<file path="config.mk">
export PLATFORM = asap7
export DESIGN_NAME = exec_cycle_counter
export DESIGN_NICKNAME = d
export VERILOG_FILES = /design/src/rtl/exec_cycle_counter.sv
export SDC_FILE = /design/constraint.sdc
export NUM_CORES = 1
export LEC_CHECK = 0
export ABC_AREA = 1
export BUFFER_PORTS_ARGS = -buffer_cell BUFx2_ASAP7_75t_R
export CAP_MARGIN = 20
export CORE_UTILIZATION = 59
export CORNER = BC
export CTS_BUF_LIST = BUFx8_ASAP7_75t_R
export CTS_CLUSTER_SIZE = 25
export DETAILED_ROUTE_END_ITERATION = 6
export PLACE_DENSITY = 0.88
export RECOVER_POWER = 50
export REMOVE_ABC_BUFFERS = 1
export SYNTH_ARGS = -nofsm -noshare
export SYNTH_HDL_FRONTEND = slang
export SYNTH_SLANG_ARGS = --single-unit
</file>
<file path="constraint.sdc">
# times in ps, capacitances in fF
create_clock -name clock -period 250 [get_ports clock]
set_input_delay 50 -clock clock [delete_from_list [all_inputs] [get_ports clock]]
set_output_delay 50 -clock clock [all_outputs]
set_load 0.5 [all_outputs]
</file>
<file path="src/rtl/exec_cycle_counter.sv">
// Execution profiler: counts cycles or retired instructions between start and stop.
// Optional decimal display counting is enabled by defining EXEC_COUNTER_BCD_EN.
module exec_cycle_counter #(
    parameter int WIDTH = 16
) (
    input  logic             clock,
    input  logic             reset,
    input  logic             start,
    input  logic             stop,
    input  logic             clear,
    input  logic             instr_done,
    input  logic             mode,
    output logic [WIDTH-1:0] count_out,
    output logic             counter_enable,
    output logic             running,
    output logic             overflow
);

    typedef enum logic [1:0] {
        IDLE = 2'd0,
        RUN  = 2'd1,
        DONE = 2'd2
    } state_t;

    state_t           state_q, state_d;
    logic [WIDTH-1:0] count_d;
    logic             overflow_d;
    logic             mode_q, mode_d;
    logic [WIDTH-1:0] inc_val;
    logic             at_max;
    logic             inc_cond;

`ifdef EXEC_COUNTER_BCD_EN
    localparam int unsigned DIGITS = WIDTH / 4;

    function automatic logic [WIDTH-1:0] bcd_max();
        logic [WIDTH-1:0] v;
        v = '0;
        for (int unsigned i = 0; i < DIGITS; i++) v[4*i +: 4] = 4'h9;
        return v;
    endfunction

    function automatic logic [WIDTH-1:0] bcd_inc(input logic [WIDTH-1:0] v);
        logic [WIDTH-1:0] r;
        logic             carry;
        r     = v;
        carry = 1'b1;
        for (int unsigned i = 0; i < DIGITS; i++) begin
            if (carry) begin
                if (v[4*i +: 4] == 4'h9) begin
                    r[4*i +: 4] = 4'h0;
                end else begin
                    r[4*i +: 4] = v[4*i +: 4] + 4'h1;
                    carry       = 1'b0;
                end
            end
        end
        return r;
    endfunction

    localparam logic [WIDTH-1:0] MAX_VAL = bcd_max();

    assign inc_val = bcd_inc(count_out);
    assign at_max  = (count_out == MAX_VAL);
`else
    assign inc_val = count_out + 1'b1;
    assign at_max  = &count_out;
`endif

    assign inc_cond = mode_q ? instr_done : 1'b1;

    always_comb begin
        state_d    = state_q;
        count_d    = count_out;
        overflow_d = overflow;
        mode_d     = mode_q;
        unique case (state_q)
            IDLE, DONE: begin
                if (start) begin
                    state_d    = RUN;
                    count_d    = '0;
                    overflow_d = 1'b0;
                    mode_d     = mode;
                end
            end
            RUN: begin
                if (inc_cond) begin
                    if (at_max) overflow_d = 1'b1;
                    else        count_d    = inc_val;
                end
                if (stop) state_d = DONE;
            end
            default: state_d = IDLE;
        endcase
        if (clear) begin
            state_d    = IDLE;
            count_d    = '0;
            overflow_d = 1'b0;
            mode_d     = 1'b0;
        end
    end

    // Status flags are registered from the next state so they track the state register exactly.
    always_ff @(posedge clock) begin
        if (!reset) begin
            state_q        <= IDLE;
            count_out      <= '0;
            overflow       <= 1'b0;
            mode_q         <= 1'b0;
            counter_enable <= 1'b0;
            running        <= 1'b0;
        end else begin
            state_q        <= state_d;
            count_out      <= count_d;
            overflow       <= overflow_d;
            mode_q         <= mode_d;
            counter_enable <= (state_d != IDLE);
            running        <= (state_d == RUN);
        end
    end

endmodule
</file>
==> impl_metrics.csv, run 1 <==
group,metric,value,unit
outcome,status,"finished, final reports clean",
synth,synth_cell_types,20,
flow_run,maxCapViolations,0,
synth,ys_seq_elements,21,
clock_network,clkSinkCount,21,
timing,slew_headroom,68.6,%
die,dieHeight,8.26,um
clock_network,postCtsHoldBufs,0,
clock_network,tritoncts,"done",
grt,grt_usage,7.38,%
clock_network,clock_tree.buffer_depth,2,
synth,syn-cell-area,23.1,um^2
synth,synth_cells,204,
drt,drt-m2-wl,146,um
layout,final_nets,239,
placed_design,dpl.hpwl,307,um
grt,overflow,0,
clock_network,clk_pin_slew,12,ps
pwr,ir_drop,5.10,mV
pwr,p_per_area,10100,nW/um^2
timing,rsz0062_at_grt,"false",
timing,worst_slew_pin_slew,100,ps
die,initial_core_util,62.7,%
synth,yosysSeqAreaShare,26.5,%
drt,drc,0,
layout,diodes,0,
timing,period_minus_slack,223,ps
drt,via_per_inst,5.81,
timing,finalHoldViolCount,0,
setup_path,crit_chain,"NOR2x2 -> NAND2x2 -> NOR2x1 -> NAND2x1 -> OAI21x1 -> NAND2x2 -> NOR2x1 -> NOR2x1",
timing,timing.fmax,4.48,GHz
drt,wl_per_cell,1.36,um
synth,yosysWarnings,1,
layout,utilization,71.6,%
synth,synth-xor-area-share,2.77,%
drt,route.m3.wl,183,um
setup_path,slowest_stage,"DFFHQNx1",
placed_design,finalWeightedCongestion,0.484,
clock_network,h-tree-depth,1,
timing,layout_worst_path_cycle_share,89.3,%
clock_network,root_buffer,"BUFx8",
die,die-width,8.26,um
timing,timing.setup.tns,0,ps
setup_path,path_max_fanout,16,
placed_design,post-place-cells,271,
drt,drtIter0Drc,5,
setup_path,rrSetupSlack,27,ps
setup_path,critPathRequiredTime,277,ps
die,die_area,68.2,um^2
clock_network,clock_latency,34,ps
placed_design,port_buffers,25,
timing,final-max-slew-violation-count,0,
setup_path,cp_common_cell,"NOR2x1",
die,core,36.9,um^2
synth,synth_comb_area_leader,"simple AND/OR/NAND/NOR gates",
grt,grt_pass1_wl,641,um
synth,yosys.area_share.adder,0,%
die,rows,22,
clock_network,cts_resized,0,
timing,fin_worst_skew,1.50,ps
grt,grt_pass1_vias,1514,
setup_path,end_kind,"flop",
die,ios,26,
clock_network,numCtsBuffers,3,
setup_path,cpPeakStageDelay,48,ps
synth,yosys.area_share.simple,39.6,%
drt,ant_nets,0,
clock_network,cts_setup_buffers,0,
layout,syn_to_final_growth,14.2,%
layout,stdcell_count,275,
drt,wl,374,um
drt,vias,1597,
layout,drive_above_1_share,23.4,%
timing,setup_viol,0,
setup_path,critical_path_class,"reg2reg",
drt,drt_pass1_iterations,2,
grt,grt_max_degree,17,
synth,synth_compound_area_share,22.3,%
drt,wl_m4,35,um
min_path,hold_path.class,"in2reg",
setup_path,start_kind,"flop",
pwr,power.leakage,0.0153,uW
synth,synth_area_per_cell,0.113,um^2
setup_path,critPathArrivalTime,250,ps
-- per-stage QoR --
step | cell area (um^2) | hold slack, ps | setup slack, ps | power, uW
floorplan | 22.5 | 50.6 | 48.8 | 165
global placement | 25.9 | 52.0 | 41.8 | 175
detailed placement | 25.9 | 52.0 | 39.6 | 175
CTS | 26.5 | 36.3 | 42.6 | 269
global route | 26.4 | 35.7 | 20.2 | 274
finish | 26.4 | 36.1 | 26.8 | 268
-- critical path, delay by kind of cell (launching register included) --
kind               cells  cell delay (ps)
and+or+nand+nor        7              145
AOI/OAI and AO/OA      1               12
DFF                    1               48
-- kinds of logic (layout without fill, tap and decap cells) --
kind of cell	after synthesis	count (layout)
DFF	21	21
AOI/OAI and AO/OA	46	46
and+or+nand+nor	95	95
xor gates and xnor gates	4	4
buffers and inverters	38	65
-- sequential cells by signal, indices dropped and copies added (netlist names) --
signal,cells
state_q,2
mode_q,1
count_out,16
counter_enable,1
overflow,1
-- per-layer routing --
| layer | up-vias | global-route usage (%) | part of all wire, % |
|---|---|---|---|
| M5 | 0 | 1.93 | 2.4 |
| M6 | 0 | 0 | 0 |
| M7 | - | 0 | 0 |
| M1 | 680 | - | - |
| M3 | 73 | 15.1 | 49 |
| M4 | 14 | 2.64 | 9.4 |
| M2 | 830 | 16.2 | 39 |
-- power by group --
group / switching (uW) / internal, uW
Sequential: 2.76 / 130
Clock: 41.8 / 55.5
Combinational: 24.7 / 13.2
-- cells in the mapped netlist --
master | instances | area share (%)
INVx2 | 1 | 0.25
OAI21x1 | 12 | 6.1
DFFHQNx1 | 21 | 26
AND3x1 | 1 | 0.38
NAND3x1 | 4 | 2.8
OA21x2 | 5 | 2.2
NAND2x2 | 3 | 1.9
AO22x1 | 1 | 0.57
XOR2x2 | 4 | 2.8
NOR2x1 | 44 | 17
NAND3x2 | 1 | 1.3
NAND2x1 | 33 | 12
BUFx2 | 2 | 0.63
BUFx6f | 3 | 1.9
AO21x1 | 5 | 1.9
INVx1 | 32 | 6.1
NOR2x2 | 3 | 1.9
AOI21x1 | 22 | 11
OA211x2 | 1 | 0.50
AND2x2 | 6 | 2.3
-- cell usage in the layout (no fill, tap or decap), types with 4 or more instances in the layout --
| master | n |
|---|---|
| NOR2x1 | 45 |
| XOR2x2 | 4 |
| NAND3x1 | 4 |
| DFFHQNx1 | 21 |
| BUFx2 | 25 |
| AO21x1 | 5 |
| AOI21x1 | 22 |
| OAI21x1 | 12 |
| INVx1 | 33 |
| OA21x2 | 5 |
| AND2x2 | 6 |
| NAND2x1 | 33 |
-- area by class of cell --
type,count,area [um^2]
repair buffers,28,2.08
clock buffers,3,0.525
fillers,214,10.5
clock inverters,1,0.0437
flip-flops and latches,21,6.12
well taps,44,1.28
inverters,33,1.46
multi-input cells,145,14.9
-- final timing paths --
check,to,cells past startpoint,from
max,count_out[15]$_SDFFE_PP0P_,8,count_out[0]$_SDFFE_PP0P_
min,mode_q$_SDFFE_PP0P_,2,mode
max reg2reg,count_out[15]$_SDFFE_PP0P_,8,count_out[0]$_SDFFE_PP0P_
min reg2reg,overflow$_SDFFE_PP0P_,2,overflow$_SDFFE_PP0P_
Power figures use the tool's default switching activity.
==> run 2, diff against run 1 <==
--- a/config.mk
+++ b/config.mk
@@ -5,14 +5,14 @@
 export SDC_FILE = /design/constraint.sdc
 export NUM_CORES = 1
 export LEC_CHECK = 0
-export ABC_AREA = 1
+export ABC_AREA = 0
 export BUFFER_PORTS_ARGS = -buffer_cell BUFx2_ASAP7_75t_R
-export CAP_MARGIN = 20
-export CORE_UTILIZATION = 59
+export CORE_UTILIZATION = 58
 export CORNER = BC
 export CTS_BUF_LIST = BUFx8_ASAP7_75t_R
 export CTS_CLUSTER_SIZE = 25
 export DETAILED_ROUTE_END_ITERATION = 6
+export GPL_ROUTABILITY_DRIVEN = 0
 export PLACE_DENSITY = 0.88
 export RECOVER_POWER = 50
 export REMOVE_ABC_BUFFERS = 1
==> run 2 against run 1 <==
Clock-buffer cell count is the same. Setup slack gained 10 ps. Critical path type unchanged. Clock skew is 0.34 ps higher. Area after synthesis decreased by 13%. Total power fell by 6.5%. Die area shrank 9.0%. Non-clock buffer count stayed put.
==> impl_metrics.csv, run 2 <==
group,metric,value,unit
min_path,min_path_cells,3,
die,rows,21,
timing,slew_headroom,78.6,%
layout,syn_to_final_growth,15.1,%
timing,final-max-slew-violation-count,0,
clock_network,root_buffer,"BUFx8",
clock_network,cts_setup_buffers,0,
clock_network,numCtsBuffers,3,
setup_path,cpPeakStageDelay,52,ps
timing,holdWs,35.5,ps
outcome,status,"finished, final reports clean",
layout,largest_reg_flops,16,
clock_network,clock_tree.buffer_depth,2,
setup_path,start_kind,"flop",
grt,grt_max_degree,19,
clock_network,clock_latency,35,ps
die,die-width,7.88,um
grt,grt_pass1_wl,674,um
placed_design,post-place-cells,218,
setup_path,critical_path_class,"reg2reg",
drt,via_per_inst,6.98,
timing,timing.fmax,4.70,GHz
layout,final_common_cell,"BUFx2",
die,core,33.1,um^2
synth,yosysMostFrequentCell,"INVx1",
clock_network,clkSinkCount,21,
timing,rsz0062_at_grt,"false",
setup_path,critPathArrivalTime,235,ps
layout,layout_common_cells,"27 x BUFx2, 26 x INVx1, 21 x DFFHQNx1",
pwr,p_per_area,10900,nW/um^2
synth,yosysWarnings,1,
synth,yosysSeqAreaShare,30.5,%
setup_path,end_kind,"flop",
min_path,whs_endpoint,"count_out[9]$_SDFFE_PP0P_",
drt,drtIter0Drc,60,
clock_network,h-tree-depth,1,
setup_path,worst-path-buf-inv,0,
synth,ys.flop_type,"DFFHQNx1",
clock_network,cts_resized,0,
synth,synth_cells,157,
drt,vias,1549,
drt,ant_nets,0,
setup_path,rrSetupSlack,37,ps
drt,drc,0,
layout,stdcell_count,222,
setup_path,critPathRequiredTime,272,ps
min_path,hold_path.class,"in2reg",
die,die_area,62.1,um^2
grt,grt_usage,8.67,%
layout,drive_above_1_share,38.3,%
layout,largest-register,"count_out",
timing,period_minus_slack,213,ps
drt,drt-m2-wl,152,um
synth,synth_top_area_cell,"DFFHQNx1",
synth,synth_cell_types,33,
drt,wl_per_cell,1.85,um
clock_network,clk_pin_slew,12,ps
setup_path,r2r-end,"count_out[8]$_SDFFE_PP0P_",
pwr,ir_drop,8.67,mV
timing,layout_worst_path_cycle_share,85.1,%
pwr,finalPower,251,uW
synth,synth_area_per_cell,0.128,um^2
pwr,power.leakage,0.0135,uW
timing,fin_worst_skew,1.84,ps
layout,final_cell_area,23.1,um^2
setup_path,slowest_stage,"DFFHQNx1",
synth,yosys-top-cells-count,"24 x INVx1, 21 x DFFHQNx1, 8 x OR3x1, 7 x AND4x1, 7 x NAND2x1",
drt,wl_m4,35,um
synth,syn-cell-area,20.0,um^2
setup_path,path_max_fanout,7,
setup_path,crit_chain,"OR4x2 -> OR5x1 -> OA211x2 -> AOI211x1",
layout,top_regs,"count_out (16), state_q (2)",
synth,post-synth-top-area-fraction,30.5,%
drt,wl,410,um
grt,overflow,0,
die,ios,26,
die,initial_core_util,60.6,%
layout,diodes,0,
placed_design,dpl.hpwl,308,um
flow_run,maxCapViolations,0,
layout,final_nets,188,
drt,drt_pass1_iterations,3,
timing,finalHoldViolCount,0,
setup_path,crit_family,"simple AND/OR/NAND/NOR gates",
timing,setup_viol,0,
drt,route.m3.wl,211,um
synth,ys_seq_elements,21,
synth,synth_area_leaders,"DFFHQNx1 31%, AOI211x1 5.2%, INVx1 5.2%, OA31x2 4.4%, AND4x1 3.6%",
synth,async_flop_share,0,%
die,dieHeight,7.88,um
clock_network,postCtsHoldBufs,0,
clock_network,tritoncts,"done",
timing,worst_slew_pin_slew,68.4,ps
timing,timing.setup.tns,0,ps
min_path,hold_start,"clear",
grt,grt_pass1_vias,1495,
placed_design,port_buffers,25,
setup_path,worstRegToRegCells,4,
setup_path,r2r-start,"count_out[0]$_SDFFE_PP0P_",
placed_design,placed_cell_area,22.5,um^2
[run 2: cell types whose count changed after synthesis, moves of 5 or more]
cell	previous run	this run
NOR2x1	44	6
NAND2x1	33	7
AOI21x1	22	5
OAI21x1	12	0
INVx1	32	24
OR3x1	0	8
AND4x1	0	7
AOI211x1	0	6
AND4x2	0	5
OA211x2	1	6
[run 2: area by class of cell]
cell class | instances | area (um^2)
fill | 181 | 10.0
clock inverter | 1 | 0.0437
clock buffer | 3 | 0.525
sequential | 21 | 6.12
tap | 42 | 1.22
multi-input combinational | 102 | 12.0
timing repair buffer | 28 | 2.06
inverter | 25 | 1.09
[run 2: report_power, final]
| group | switching (uW) | internal, uW |
|---|---|---|
| Clock | 41.6 | 55.5 |
| Sequential | 1.08 | 128 |
| Combinational | 15.6 | 8.75 |
| Total | 58.3 | 192 |
[run 2: how the worst max path moves through the flow]
stage / cells past startpoint / endpoint / from / slack (ps)
floorplan: 4 / count_out[8]$_SDFFE_PP0P_ / count_out[1]$_SDFFE_PP0P_ / 32
global route: 4 / count_out[8]$_SDFFE_PP0P_ / count_out[0]$_SDFFE_PP0P_ / 33
global placement: 6 / count_out[11]$_SDFFE_PP0P_ / start / 35
CTS: 4 / count_out[8]$_SDFFE_PP0P_ / count_out[0]$_SDFFE_PP0P_ / 39
detailed placement: 6 / count_out[11]$_SDFFE_PP0P_ / start / 34
finish: 4 / count_out[8]$_SDFFE_PP0P_ / count_out[0]$_SDFFE_PP0P_ / 37
[run 2: logic make-up (layout without fill, tap and decap cells)]
family | Yosys count | count (layout) | synth area share, %
simple gates | 66 | 66 | 33.9
flops | 21 | 21 | 30.5
buf+inv | 34 | 57 | 9.60
compound gates | 36 | 36 | 26.0
[run 2: metrics by stage]
stage / worst slack (ps) / utilization (%)
2_1_floorplan: 31.7 / -
3_3_place_gp: 35.5 / 68.2
3_5_place_dp: 33.9 / 68.2
4_1_cts: 39.4 / 69.9
5_1_grt: 33.0 / 69.8
6_report: 37.2 / 69.8
[run 2: metal layers]
metal	part of all wire [%]	GRT usage [%]	vias to the layer above
M3	51	18.9	88
M5	2.7	2.81	0
M4	8.5	2.29	18
M1	-	-	620
M2	37	18.0	823
M6	0	0	0
M7	0	0	-
[run 2: worst min-delay path, stage by stage]
cell	delay [ps]
BUFx2	12
OR3x1	12
OAI22x1	6
